<file path="src/rtl/rs_syndrome_calc.sv">
// RS(255,239) syndrome calculator over GF(2^8): Horner accumulation of NSYN syndromes, one symbol per clock.
// Optional macro RS_SYN_ERR_CNT_EN adds a saturating err_frames counter of frames with nonzero syndromes.
module rs_syndrome_calc #(
    parameter int         N         = 255,
    parameter int         NSYN      = 16,
    parameter int         FCR       = 0,
    parameter logic [8:0] PRIM_POLY = 9'h11D
) (
    input  logic                clk,
    input  logic                rst,
    input  logic                sym_valid,
    input  logic                sym_sop,
    input  logic [7:0]          sym_in,
    output logic                syn_valid,
    output logic [NSYN*8-1:0]   syn_out,
    output logic                err_flag,
    output logic                frame_err
`ifdef RS_SYN_ERR_CNT_EN
    ,
    output logic [15:0]         err_frames
`endif
);

    localparam int CW = $clog2(N + 1);

    typedef enum logic [0:0] {IDLE = 1'b0, ACCUM = 1'b1} state_t;

    function automatic logic [7:0] gf_xtime(input logic [7:0] a);
        return {a[6:0], 1'b0} ^ (a[7] ? PRIM_POLY[7:0] : 8'h00);
    endfunction

    function automatic logic [7:0] gf_mul(input logic [7:0] a, input logic [7:0] b);
        logic [7:0] p;
        logic [7:0] t;
        p = 8'h00;
        t = a;
        for (int k = 0; k < 8; k++) begin
            p = p ^ (b[k] ? t : 8'h00);
            t = gf_xtime(t);
        end
        return p;
    endfunction

    function automatic logic [7:0] gf_alpha_pow(input int e);
        logic [7:0] r;
        r = 8'h01;
        for (int k = 0; k < (e % 255); k++) begin
            r = gf_xtime(r);
        end
        return r;
    endfunction

    state_t                 state_q, state_d;
    logic [CW-1:0]          cnt_q, cnt_d;
    logic [NSYN-1:0][7:0]   acc_q, acc_d;
    logic [NSYN-1:0][7:0]   acc_next_s;
    logic [NSYN*8-1:0]      syn_out_q, syn_out_d;
    logic                   syn_valid_q, syn_valid_d;
    logic                   err_flag_q, err_flag_d;
    logic                   frame_err_q, frame_err_d;
    logic                   in_accum_s;
    logic                   last_s;
`ifdef RS_SYN_ERR_CNT_EN
    logic [15:0]            err_frames_q, err_frames_d;
`endif

    // Each root multiplier has a fixed constant, so gf_mul folds to a pure XOR network.
    for (genvar g = 0; g < NSYN; g++) begin : g_root
        localparam logic [7:0] ROOT = gf_alpha_pow(FCR + g);
        assign acc_next_s[g] = gf_mul(acc_q[g], ROOT) ^ sym_in;
    end

    assign in_accum_s = (state_q == ACCUM) && sym_valid;
    assign last_s     = (cnt_q == CW'(N - 1));

    // State register and all flops, synchronous reset.
    always_ff @(posedge clk) begin
        if (rst) begin
            state_q     <= IDLE;
            cnt_q       <= '0;
            acc_q       <= '0;
            syn_out_q   <= '0;
            syn_valid_q <= 1'b0;
            err_flag_q  <= 1'b0;
            frame_err_q <= 1'b0;
`ifdef RS_SYN_ERR_CNT_EN
            err_frames_q <= 16'h0000;
`endif
        end else begin
            state_q     <= state_d;
            cnt_q       <= cnt_d;
            acc_q       <= acc_d;
            syn_out_q   <= syn_out_d;
            syn_valid_q <= syn_valid_d;
            err_flag_q  <= err_flag_d;
            frame_err_q <= frame_err_d;
`ifdef RS_SYN_ERR_CNT_EN
            err_frames_q <= err_frames_d;
`endif
        end
    end

    // Next-state, counter and accumulator update.
    always_comb begin
        state_d = state_q;
        cnt_d   = cnt_q;
        acc_d   = acc_q;
        case (state_q)
            IDLE: begin
                if (sym_valid && sym_sop) begin
                    acc_d   = {NSYN{sym_in}};
                    cnt_d   = CW'(1);
                    state_d = ACCUM;
                end else begin
                    state_d = IDLE;
                end
            end
            ACCUM: begin
                if (sym_valid && sym_sop) begin
                    acc_d   = {NSYN{sym_in}};
                    cnt_d   = CW'(1);
                    state_d = ACCUM;
                end else if (sym_valid) begin
                    acc_d   = acc_next_s;
                    cnt_d   = cnt_q + CW'(1);
                    state_d = last_s ? IDLE : ACCUM;
                end else begin
                    state_d = ACCUM;
                end
            end
            default: begin
                state_d = IDLE;
                cnt_d   = '0;
            end
        endcase
    end

    // Output register next values: pulses default low, result registers hold.
    always_comb begin
        syn_valid_d = 1'b0;
        frame_err_d = 1'b0;
        syn_out_d   = syn_out_q;
        err_flag_d  = err_flag_q;
        if (in_accum_s && sym_sop) begin
            frame_err_d = 1'b1;
        end else if (in_accum_s && last_s) begin
            syn_valid_d = 1'b1;
            syn_out_d   = acc_next_s;
            err_flag_d  = |acc_next_s;
        end else begin
            syn_valid_d = 1'b0;
        end
`ifdef RS_SYN_ERR_CNT_EN
        if (syn_valid_d && err_flag_d && (err_frames_q != 16'hFFFF)) begin
            err_frames_d = err_frames_q + 16'h0001;
        end else begin
            err_frames_d = err_frames_q;
        end
`endif
    end

    assign syn_valid = syn_valid_q;
    assign syn_out   = syn_out_q;
    assign err_flag  = err_flag_q;
    assign frame_err = frame_err_q;
`ifdef RS_SYN_ERR_CNT_EN
    assign err_frames = err_frames_q;
`endif

endmodule

</file>
<file path="config.mk">
export PLATFORM = asap7
export DESIGN_NAME = rs_syndrome_calc
export DESIGN_NICKNAME = d
export VERILOG_FILES = /design/src/rtl/rs_syndrome_calc.sv
export SDC_FILE = /design/constraint.sdc
export NUM_CORES = 1
export LEC_CHECK = 0
export ABC_AREA = 1
export BUFFER_PORTS_ARGS = -buffer_cell BUFx2_ASAP7_75t_R
export CAP_MARGIN = 20
export CORE_MARGIN = 1
export CORE_UTILIZATION = 55
export CORNER = BC
export DETAILED_ROUTE_END_ITERATION = 10
export HOLD_SLACK_MARGIN = 2.0
export PLACE_DENSITY = 0.79
export REMOVE_ABC_BUFFERS = 1
export SLEW_MARGIN = 30
export SYNTH_ARGS = -nofsm -noshare
export SYNTH_HDL_FRONTEND = slang
export SYNTH_SLANG_ARGS = --single-unit
</file>
<file path="constraint.sdc">
# times in ps, capacitances in fF
create_clock -name clk -period 215 [get_ports clk]
set_clock_uncertainty 15 [all_clocks]
set_input_delay 32.25 -clock clk [delete_from_list [all_inputs] [get_ports clk]]
set_output_delay 32.25 -clock clk [all_outputs]
set_load 5 [all_outputs]
</file>
* Yosys cells after proc, flatten, opt, wreduce, memory -nomap -nowiden
Index checks and enable logic that the tools add are counted.
** Storage, ports and cells
- Register bits after elaboration :: 268
- Bits of input ports :: 12
- Output and inout bits :: 131
- Word-level logic and storage cells :: 236
** Operators by class
- Add/sub/neg operators :: 1
- Equal/unequal tests :: 3
- Mux-type cells :: 88
- Bitwise operators :: 114
- Reductions and logical operators :: 8
** Operators with widths (number)
- 8-bit by 5-bit bitwise XOR with 8-bit output :: 73
- 128-bit two-way mux :: 3
- 5-bit two-way mux :: 73
- 8-bit bitwise XOR :: 39
- 128-bit one-hot mux with 2 select lines :: 1
- 128-bit OR reduction :: 1
- 8-bit two-way mux :: 3
- 8-bit one-hot mux with 2 select lines :: 1
- 8-bit by 1-bit adder with 8-bit output (second input constant) :: 1
- 8-bit equality test (second input constant) :: 1
- 1-bit two-way mux :: 6
- 1-bit logical AND :: 4
- 2-bit AND reduction :: 2
- 3-bit by 2-bit != test with 1-bit output (second input constant) :: 1
- 2-bit != test (second input constant) :: 1
- 1-bit inverter :: 2
- 1-bit one-hot mux with 2 select lines :: 1
- 2-bit OR reduction :: 1

* Logic depth before layout (Yosys ltp)
Gate-level depths: netlist of run 1.
- Depth in word-level cells :: 19
- Gate-level depth with buffers :: 13
- Depth with buffers taken out :: 11

* Worst setup path after synthesis of run 1
No wires, ideal clock.
- Path kind :: reg2reg
- From :: register acc_q[87] (netlist name)
- To :: register err_flag_q, in the netlist err_flag
- Setup time :: 15.2 ps
- Data arrival time :: 218.1 ps
- Data required time :: 184.8 ps
- Setup slack :: -33.3 ps
- Cell stages (with the launch flop) :: 11
- Path buffers :: 0
- Period minus slack after synthesis :: 248.3 ps
- Cells stage by stage :: DFFHQNx1 XOR2x2 XOR2x2 XOR2x1 XOR2x2 NOR2x2 NAND2x1 NOR2x1 NAND2x1 NOR2x1 AOI21x1
** Between the ends
- Cells in the longest elaborated chain, start to end :: 11
- Elaborated cells on any way between the ends :: 14
- Classes of those cells :: 3 x mux; 10 x bitwise; 1 x reduce/logical
** RTL lines
- start, declared :: line 55 : logic [NSYN-1:0][7:0] acc_q, acc_d;
- start signal, assigned :: line 81 : acc_q <= '0;
- start signal, assigned :: line 92 : acc_q <= acc_d;
- 5-bit two-way mux (*) :: line 29 : return {a[6:0], 1'b0} ^ (a[7] ? PRIM_POLY[7:0] : 8'h00);
- 8-bit by 5-bit bitwise XOR with 8-bit output (*) (2 in series) :: line 29
- 8-bit by 5-bit bitwise XOR with 8-bit output (2 in series) :: line 29
- 5-bit two-way mux or 8-bit by 5-bit bitwise XOR with 8-bit output (tied branches) :: line 29
- 8-bit by 5-bit bitwise XOR with 8-bit output or 5-bit two-way mux (tied branches) :: line 29
- 8-bit bitwise XOR or 8-bit by 5-bit bitwise XOR with 8-bit output (tied branches) :: line 38, 29
- 8-bit bitwise XOR (*) :: line 38 : p = p ^ (b[k] ? t : 8'h00);
- 8-bit bitwise XOR (*) :: line 70 : assign acc_next_s[g] = gf_mul(acc_q[g], ROOT) ^ sym_in;
- 128-bit OR reduction (*) :: line 149 : err_flag_d = |acc_next_s;
- end signal, assigned :: line 95 : err_flag_q <= err_flag_d;
- end, declared :: line 59 : logic err_flag_q, err_flag_d;
Mark *: on every way between the ends. The rest lies on a longest branch, timed or not.
A chain may end at the register's enable or synchronous reset.

* Worst setup path after layout of run 1
- From :: register acc_q[70] (netlist name)
- To :: register err_flag_q, in the netlist err_flag
** Between the ends
- Cells in the longest elaborated chain, start to end :: 8
- Elaborated cells on any way between the ends :: 10
- Classes of those cells :: 1 x mux; 8 x bitwise; 1 x reduce/logical
** RTL lines (line)
- 8-bit by 5-bit bitwise XOR with 8-bit output :: 29
- 5-bit two-way mux :: 29
- 8-bit by 5-bit bitwise XOR with 8-bit output :: 29
- 8-bit bitwise XOR or 8-bit by 5-bit bitwise XOR with 8-bit output (tied branches) (2 in series) :: 38, 29
- 8-bit bitwise XOR (*) :: 38
- 8-bit bitwise XOR (*) :: 70
- 128-bit OR reduction (*) :: 149
Marks and branches as above.

==> run summary, run 1 <==
FF-to-FF End - err_flag$_SDFFE_PP0P_
CP most frequent cell - XOR2x2
final hold vios - 0
failing checks - negative setup slack
vias in the first global route - 16100
largest net degree at the start of global routing - 60
Slowest-stage cell, CP - DFFHQNx2
Total Power - 0.007039 W
clk root buf - BUFx8
Synth Register Bits - 268
Design Area, Final - 305.3 um^2
crit path DAT - 290 ps
hold depth - 4
hold endpoint - acc_q[76]$_SDFFE_PP0P_
Setup CP Type - reg2reg
Clock Sinks - 268
n_diodes - 0
dpl hpwl - 4.304 mm
Initial DRT Pass Iterations - 4
number of cell rows - 78
worst r2r path cells - 9
placed cell area - 286.0 um^2
Num CTS Buffers - 16
Max Buffers Root-to-Sink - 3
remaining antenna violation count after routing - 0
TritonCTS clock tree - done
final wirelength - 6.070 mm
first-pass GRT wire length - 8.711 mm
final net count - 2241
share of layout cells above drive strength 1 - 0.5409
Mapped Area - 250.7 um^2
endpoints failing setup - 86
R2R setup slack - -32 ps
Max Cap Violations - 0
RSZ-0062 raised after global routing - yes
CP Data Required Time - 258 ps
Final Slew Violations - 0
final cell count without fillers - 2395
Clk Latency, worst-skew pair - 68 ps
final worst path period need - 247.3 ps
worst relative slew slack - 0.5922
die area - 545.1 um^2
Crit path largest cell delay - 54 ps
result of the run - finished, violations left
Vias/cell - 7.390
CP endpoint kind - flip-flop
via count - 17700
final setup margin - -32.35 ps
Hold Crit Start - rst
routability cong. - 0.6086
placed cell count - 2302
CORE AREA - 448.1 um^2
Buffers on Ports - 142
sequential element share of the synthesized area - 0.3118
Clk pin slew, worst setup/hold paths - 16 ps
die width - 23.35 um
H-tree level count - 1
Yosys warnings - 1
crit-path cells - XOR2x2 -> XOR2x2 -> XOR2x2 -> XOR2x2 -> NAND2x1 -> NOR2x1 -> NAND3x1 -> NOR2x1 -> AOI21x1
Gate Count Post-Synth - 1825
routed len/inst - 2.534 um
power per cell area - 23060 mW/mm^2
Mapped Avg Cell Area - 0.1373 um^2
growth of design area from synthesis to finish - 21.80%
fillers - 1951
Ports - 143
Worst R2R Start - acc_q[70]$_SDFFE_PP0P_
CP Max Fanout - 6
Die Y - 23.35 um
Least-Margin Pin Slew - 130.5 ps
Overflow after GRT - 0
Final period util - 1.150
DR DRC count - 0
leak pwr - 231.4 nW
worst hold-check path type - in2reg
Starting DRT DRC Count - 232
CP Launch Type - flip-flop
Fmax - 4043 MHz
Total Routing Usage GR - 0.1262
Initial Util - 0.5594
IR drop worst, VDD - 14520 uV
post-synthesis cell type count - 27
==> how the worst max path moves through the flow <==
| stage | start | endpoint | slack (ps) | depth (start not counted) |
|---|---|---|---|---|
| after global placement | sym_in[3] | err_flag$_SDFFE_PP0P_ | -37 | 11 |
| after global routing | acc_q[70]$_SDFFE_PP0P_ | err_flag$_SDFFE_PP0P_ | -37 | 9 |
| after floorplan | sym_valid | err_flag$_SDFFE_PP0P_ | -958 | 6 |
| after CTS | acc_q[79]$_SDFFE_PP0P_ | err_flag$_SDFFE_PP0P_ | -28 | 10 |
| final | acc_q[70]$_SDFFE_PP0P_ | err_flag$_SDFFE_PP0P_ | -32 | 9 |
| after detailed placement | acc_q[94]$_SDFFE_PP0P_ | err_flag$_SDFFE_PP0P_ | -37 | 10 |
==> per-layer routing <==
metal  vias to the layer above  routed length (um)  global-route usage
M7                           -                   0                   0
M6                           0                   0                   0
M5                           0                 181             0.01954
M4                         170                 642             0.02553
M3                        1134                3144              0.2753
M2                        9800                2102              0.2878
M1                        6594                   -                   -
==> through the flow <==
stage,worst slack [ps],hold WS (ps),utilization,TNS (ps)
after CTS,-27.96,2.427,0.6598,-123.0
after global routing,-36.74,2.305,0.6813,-1010
final,-32.35,3.958,0.6813,-674.2
after floorplan,-957.9,13.93,-,-172446
after global placement,-37.02,26.96,0.6383,-299.7
after detailed placement,-36.77,27.64,0.6383,-442.7
==> placed cells by master, fill, tap and decap left out, types with 4 or more instances in the layout <==
| cell type | instances |
|---|---|
| BUFx3 | 270 |
| NAND3x1 | 4 |
| OAI21x1 | 9 |
| AOI221x1 | 127 |
| NOR2x1 | 78 |
| XNOR2x2 | 54 |
| BUFx4f | 7 |
| AO21x1 | 6 |
| AND2x2 | 4 |
| BUFx2 | 149 |
| DFFHQNx1 | 259 |
| AND3x1 | 9 |
| BUFx16f | 15 |
| INVx1 | 240 |
| NAND2x1 | 241 |
| BUFx12f | 24 |
| XOR2x1 | 19 |
| NOR2x2 | 5 |
| INVx2 | 12 |
| DFFHQNx2 | 9 |
| BUFx6f | 61 |
| AOI21x1 | 28 |
| XOR2x2 | 308 |
| NAND2x2 | 6 |
| OA21x2 | 264 |
==> report_power, final <==
part / internal, W / leakage, nW / switching (W)
Sequential: 0.00200 / 44.1 / 0.0000953
Clock: 0.000915 / 7.11 / 0.000720
Combinational: 0.00175 / 180 / 0.00157
Total: 0.00466 / 231 / 0.00238
==> cell type report <==
class	count	area, um^2	share of cell area
multi-input combinational	1175	152.2	0.4985
sequential	268	78.28	0.2564
timing repair buffer	514	51.45	0.1685
inverter	254	11.39	0.03730
clock buffer	25	6.896	0.02259
tap	156	4.549	0.01490
clock inverter	3	0.5395	0.001767
==> flip-flops by register name, indices dropped and copies added, names as in the netlist <==
register   count
acc_q        128
syn_out      128
cnt_q          8
err_flag       1
frame_err      1
state_q        1
syn_valid      1
==> worst max-delay path: cells and delay by family (launching register included) <==
kind / cells / cell delay [ps]
flip-flops: 1 / 54
AND/OR/NAND/NOR: 4 / 50
AO/OA/AOI/OAI: 1 / 8
XOR/XNOR: 4 / 108
==> what timing repair did <==
action,4_1_cts,5_1_grt
setup endpoints to repair,83,142
hold buffers,7,0
pin swaps,27,66
resized for setup,20,107
hold endpoints to repair,43,0
setup buffers,14,29
gates cloned,0,20
==> synth_stat cells, drive strengths merged <==
cell      n  area [um^2]
OR4       1       0.1021
DFFHQN  268        78.15
AOI211    1       0.1750
NOR2     83        7.319
BUF     128        9.944
OA21    264        26.94
AO21      6       0.5249
AOI221  127        25.92
OA211     2       0.2333
NAND3     4       0.6415
XNOR2    55        8.835
AND2      5       0.4374
OAI21     9        1.050
NAND2   247        21.61
NOR3      3       0.4811
XOR2    327        52.72
INV     254        11.14
AND4      2       0.2041
OR2       1      0.08748
AOI21    28        3.266
AND3     10       0.8748
==> kinds of logic (layout without fill, tap and decap cells) <==
| logic type | after synthesis | after routing | synth area share |
|---|---|---|---|
| and+or+nand+nor | 356 | 356 | 0.1267 |
| DFF | 268 | 268 | 0.3118 |
| buffers and inverters | 382 | 796 | 0.08411 |
| xor gates and xnor gates | 382 | 382 | 0.2456 |
| AOI/OAI and AO/OA | 437 | 437 | 0.2319 |
Note: power is estimated with default switching activity, not from simulation.
==> run 2: changes to the inputs <==
Settings changed: CORE_MARGIN 1 to 1.5, PLACE_DENSITY 0.79 to 0.87.
==> run summary, run 2 (synthesis results as in run 1) <==
GRT M3 Usage - 0.2580 (-0.01735)
Buffers on Ports - 142 (unchanged)
TritonCTS clock tree - done
Overflow after GRT - 0 (unchanged)
Total Routing Usage GR - 0.1181 (-0.008101)
Fmax - 3930 MHz (-2.8%)
Register Area - 78.32 um^2 (about the same)
leak pwr - 233.5 nW (+0.91%)
CP endpoint kind - flip-flop
power per cell area - 23120 mW/mm^2 (+0.29%)
final wirelength - 6.441 mm (+6.1%)
number of cell rows - 78 (unchanged)
Die Y - 24.35 um (+4.3%)
worst hold-check path type - in2reg
Final Slew Violations - 0 (unchanged)
share of layout cells above drive strength 1 - 0.5444 (+0.003578)
vias in the first global route - 16240 (+0.91%)
DR DRC count - 0 (unchanged)
clk root buf - BUFx8
M2 Usage GRT - 0.2688 (-0.01901)
routed len/inst - 2.677 um (+5.6%)
Crit path largest cell delay - 53 ps (about the same)
final worst path period need - 254.4 ps (+7.087 ps)
RSZ-0062 raised after global routing - yes
IR drop worst, VDD - 12370 uV (-15%)
growth of design area from synthesis to finish - 21.99%
power share of the combinational group - 0.480 (+0.009)
Clock power frac - 0.224 (-0.008)
Clk Latency, worst-skew pair - 69 ps (about the same)
Clock Sinks - 268 (unchanged)
Initial Util - 0.5580 (-0.001416)
P_int - 0.004666 W (+0.22%)
Clk pin slew, worst setup/hold paths - 22 ps (+7 ps)
GR Layer Usage M4 - 0.02279 (-0.002733)
fillers - 1616 (-17%)
routability cong. - 0.6025 (-1.0%)
H-tree level count - 1 (unchanged)
Max Buffers Root-to-Sink - 3 (unchanged)
Initial DRT Pass Iterations - 7 (+3)
Most Used Layer, Global Route - M2
result of the run - finished, violations left
CP Data Required Time - 258 ps (about the same)
fin util - 0.6807 (about the same)
most frequent cells in the layout - 308 x XOR2x2, 284 x BUFx3, 264 x OA21x2, 256 x DFFHQNx1, 241 x INVx1
endpoints failing setup - 146 (+70%)
Seq pwr share - 0.296 (about the same)
Setup CP Type - reg2reg
die area - 592.8 um^2 (+8.7%)
Slowest-stage cell, CP - DFFHQNx2
Num CTS Buffers - 16 (unchanged)
n_diodes - 0 (unchanged)
Ports - 143 (unchanged)
CP Launch Type - flip-flop
crit-path cells - BUFx3 -> XOR2x2 -> XOR2x2 -> XOR2x2 -> NAND2x1 -> NOR2x1 -> NAND2x1 -> NOR2x1 -> NAND2x1 -> NOR3x1 -> AOI21x1
failing checks - negative setup slack
largest net degree at the start of global routing - 64 (+6.7%)
worst relative slew slack - 0.3819 (-0.2103)
die width - 24.35 um (+4.3%)
CP Max Fanout - 4 (-2)
Vias/cell - 7.564 (+2.4%)
Total Power - 0.007071 W (+0.45%)
Final period util - 1.183 (+0.03296)
Least-Margin Pin Slew - 197.8 ps (+67.29 ps)
multi-input logic area - 152.2 um^2 (unchanged)
Psw - 0.002405 W (+0.90%)
final setup margin - -39.43 ps (-7.087 ps)
Sw Share - 0.3401 (+0.001515)
via count - 18200 (+2.8%)
CORE AREA - 449.2 um^2 (+0.25%)
final net count - 2253 (+0.54%)
Starting DRT DRC Count - 240 (+3.4%)
remaining antenna violation count after routing - 0 (unchanged)
first-pass GRT wire length - 8.961 mm (+2.9%)
commonest non-fill, non-tap cell in the layout - XOR2x2
dpl hpwl - 4.499 mm (+4.5%)
final hold vios - 0 (unchanged)
crit path DAT - 297 ps (+7 ps)
Max Cap Violations - 0 (unchanged)
run 2: worst max-delay path: cells and delay by family (launching register included):
kind | cells | cell delay (ps)
xor+xnor | 3 | 73
buf+inv | 1 | 20
compound gates | 1 | 11
flops | 1 | 53
simple gates | 6 | 70
run 2: power by group through the flow:
stage	combinational, W	clock (W)	sequential, W
2_1_floorplan	0.00237	0	0.00218
3_3_place_gp	0.00316	0	0.00215
6_report	0.00339	0.00158	0.00210
3_5_place_dp	0.00320	0	0.00215
4_1_cts	0.00330	0.00158	0.00210
5_1_grt	0.00348	0.00164	0.00210
run 2: cell type report:
cell class	count	share of cell area
clock buffer	25	0.02217
tap	156	0.01488
clock inverter	2	0.0004768
multi-input combinational	1175	0.4977
timing repair buffer	526	0.1713
sequential	268	0.2561
inverter	254	0.03733
run 2: stage by stage:
step / TNS, ps / instances / setup WS (ps) / hold slack [ps] / cell area, um^2
finish: -703.6 / 2406 / -39.43 / 7.639 / 305.8
detailed placement: -350.6 / 2322 / -36.66 / 27.02 / 287.7
global placement: -251.5 / 2322 / -34.19 / 26.78 / 287.7
global route: -1155 / 2406 / -41.92 / 6.181 / 305.8
CTS: -183.7 / 2368 / -32.16 / 7.111 / 297.0
floorplan: -172446 / 1697 / -957.9 / 13.93 / 240.7
run 2: worst paths after layout:
path / end / cells past startpoint / from / slack, ps
max: err_flag$_SDFFE_PP0P_ / 11 / acc_q[94]$_SDFFE_PP0P_ / -39
max reg2reg: err_flag$_SDFFE_PP0P_ / 11 / acc_q[94]$_SDFFE_PP0P_ / -39
min reg2reg: cnt_q[7]$_SDFFE_PP0P_ / 1 / cnt_q[7]$_SDFFE_PP0P_ / 27
min: cnt_q[3]$_SDFFE_PP0P_ / 6 / sym_valid / 8
run 2: repair_timing:
item / in CTS / in global routing
endpoints found under the setup margin: 58 / 145
hold endpoints to repair: 19 / 0
pin swaps: 48 / 63
gates resized for setup: 28 / 88
setup buffers: 10 / 22
cloned: 0 / 21
hold buffers: 10 / 0
run 2: routing by layer:
layer  wire length [um]  vias up
M1                    -     6616
M2                 2063     9965
M3                 3313     1412
M4                  824      197
M5                  232        4
M6                    1        4
M7                    5        -
==> run 3: changes to the inputs <==
Settings changed: CORE_UTILIZATION 55 to 40, PLACE_DENSITY 0.87 to 0.69.
==> run summary, run 3 (synthesis results as in run 1) <==
Least-Margin Pin Slew - 137.2 ps (-60.61 ps)
worst relative slew slack - 0.5713 (+0.1894)
fillers - 2840 (+76%)
M3 wire length - 3.214 mm (-3.0%)
IR drop worst, VDD - 9876 uV (-20%)
final worst path period need - 245.5 ps (-8.901 ps)
R2R setup slack - -31 ps (+9 ps)
Ports - 143 (unchanged)
Num CTS Buffers - 16 (unchanged)
via count - 17570 (-3.5%)
number of cell rows - 92 (+18%)
TritonCTS clock tree - done
Crit path largest cell delay - 55 ps (+2 ps)
power per cell area - 22720 mW/mm^2 (-1.7%)
result of the run - finished, violations left
hold depth - 6 (unchanged)
vias in the first global route - 16050 (-1.2%)
Overflow after GRT - 0 (unchanged)
Min Hold Slack - 7.709 ps (+0.07035 ps)
leak pwr - 238.5 nW (+2.1%)
Final Slew Violations - 0 (unchanged)
worst r2r path cells - 10 (-1)
routability cong. - 0.6058 (+0.55%)
FF-to-FF End - err_flag$_SDFFE_PP0P_
crit path DAT - 291 ps (-6 ps)
most frequent cells in the layout - 308 x XOR2x2, 294 x BUFx3, 264 x OA21x2, 259 x DFFHQNx1, 238 x INVx1
CP Data Required Time - 261 ps (+3 ps)
Vias/cell - 7.141 (-5.6%)
Clk Latency, worst-skew pair - 67 ps (about the same)
total negative slack - -1598 ps (-894.1 ps)
CP Max Fanout - 5 (+1)
first-pass GRT wire length - 9.121 mm (+1.8%)
Clock Sinks - 268 (unchanged)
die area - 785.8 um^2 (+33%)
Slowest-stage cell, CP - DFFHQNx2
CP endpoint kind - flip-flop
Fmax - 4073 MHz (+3.6%)
Max Buffers Root-to-Sink - 3 (unchanged)
Initial DRT Pass Iterations - 4 (-3)
worst hold-check path type - in2reg
final setup margin - -30.53 ps (+8.901 ps)
crit-path cells - XOR2x2 -> XOR2x2 -> XOR2x1 -> XOR2x2 -> NOR2x1 -> NAND2x1 -> NOR2x1 -> NAND2x1 -> NOR2x1 -> AOI21x1
M4 WL - 542 um (-34%)
final cell count without fillers - 2460 (+2.2%)
Initial Util - 0.4036 (-0.1544)
failing checks - negative setup slack
placed cell count - 2357 (+1.5%)
DR DRC count - 0 (unchanged)
hold endpoint - cnt_q[3]$_SDFFE_PP0P_
Total Power - 0.007087 W (+0.22%)
CORE AREA - 621.1 um^2 (+38%)
Max Cap Violations - 0 (unchanged)
endpoints failing setup - 172 (+18%)
CP Launch Type - flip-flop
final hold vios - 0 (unchanged)
die width - 28.03 um (+15%)
final wirelength - 6.376 mm (-1.0%)
Starting DRT DRC Count - 171 (-29%)
clk root buf - BUFx8
RSZ-0062 raised after global routing - yes
n_diodes - 0 (unchanged)
Total Routing Usage GR - 0.09076 (-0.02732)
Hold Crit Start - sym_valid
growth of design area from synthesis to finish - 24.41%
largest net degree at the start of global routing - 62 (-3.1%)
Clk pin slew, worst setup/hold paths - 16 ps (-6 ps)
Die Y - 28.03 um (+15%)
Buffers on Ports - 142 (unchanged)
Worst R2R Start - acc_q[95]$_SDFFE_PP0P_
share of layout cells above drive strength 1 - 0.5514 (+0.006962)
Setup CP Type - reg2reg
M2 WL - 2.475 mm (+20%)
Post-Place Worst Slack - -37.45 ps (-0.7844 ps)
final net count - 2278 (+1.1%)
Final period util - 1.142 (-0.04140)
commonest non-fill, non-tap cell in the layout - XOR2x2
routed len/inst - 2.592 um (-3.2%)
remaining antenna violation count after routing - 0 (unchanged)
dpl hpwl - 4.726 mm (+5.1%)
H-tree level count - 1 (unchanged)
==> run 3: cell count changes in the layout (fill, tap and decap cells not counted), moves of 3 or more <==
cell and delta:
INVx2 +3, NAND2x1 -5, BUFx12f +8, BUFx2 -4
DFFHQNx2 -3, CKINVDCx6p67 +3, BUFx3 +10, BUFx6f +10
NAND2x2 +5, DFFHQNx1 +3, INVx1 -3
==> run 3: stage by stage <==
| step | utilization | cell area [um^2] |
|---|---|---|
| detailed placement | 0.4662 | 289.5 |
| CTS | 0.4843 | 300.8 |
| global route | 0.5021 | 311.9 |
| global placement | 0.4662 | 289.5 |
| floorplan | - | 240.7 |
| finish | 0.5021 | 311.9 |
==> run 3: worst max-delay path by stage <==
stage                                 from                     to  slack [ps]  cells past startpoint
detailed placement  acc_q[95]$_SDFFE_PP0P_  err_flag$_SDFFE_PP0P_         -37                     11
floorplan                        sym_valid  err_flag$_SDFFE_PP0P_        -958                      6
global placement                 sym_in[2]  err_flag$_SDFFE_PP0P_         -36                     11
finish              acc_q[95]$_SDFFE_PP0P_  err_flag$_SDFFE_PP0P_         -31                     10
global route        acc_q[95]$_SDFFE_PP0P_  err_flag$_SDFFE_PP0P_         -35                     11
CTS                 acc_q[94]$_SDFFE_PP0P_  err_flag$_SDFFE_PP0P_         -30                     11
==> run 3: worst max-delay path, delay by kind of cell, from the launching register on <==
family                    cells  cell delay, ps
xor gates and xnor gates      4             107
DFF                           1              55
and+or+nand+nor               5              52
AOI/OAI and AO/OA             1               9
==> run 3: layer usage <==
layer / vias to the layer above / share of wire / global-route usage
M1: 6670 / - / -
M2: 9927 / 0.39 / 0.2135
M3: 854 / 0.50 / 0.1918
M4: 116 / 0.085 / 0.01678
M5: 0 / 0.023 / 0.01582
M6: 0 / 0 / 0
M7: - / 0 / 0
==> run 3: final cells by class <==
type / count / area [um^2] / share of cell area
repair buffers: 551 / 56.42 / 0.1809
multi-input cells: 1175 / 152.4 / 0.4888
clock buffers: 21 / 6.080 / 0.01950
well taps: 184 / 5.365 / 0.01721
inverters: 254 / 11.42 / 0.03661
clock inverters: 7 / 1.866 / 0.005984
flip-flops and latches: 268 / 78.28 / 0.2510
==> run 3: report_power, final <==
part	switching (W)	internal [W]	total (W)
registers	0.0000934	0.00200	0.00209
logic	0.00159	0.00182	0.00341
clock network	0.000755	0.000830	0.00158
==> run 3: what timing repair did <==
| item | 4_1_cts | 5_1_grt |
|---|---|---|
| pin swaps | 38 | 102 |
| gates resized for setup | 27 | 123 |
| hold endpoints to repair | 25 | 0 |
| endpoints found under the setup margin | 115 | 171 |
| setup buffers | 18 | 38 |
| hold buffers | 7 | 0 |
| gates cloned | 0 | 19 |
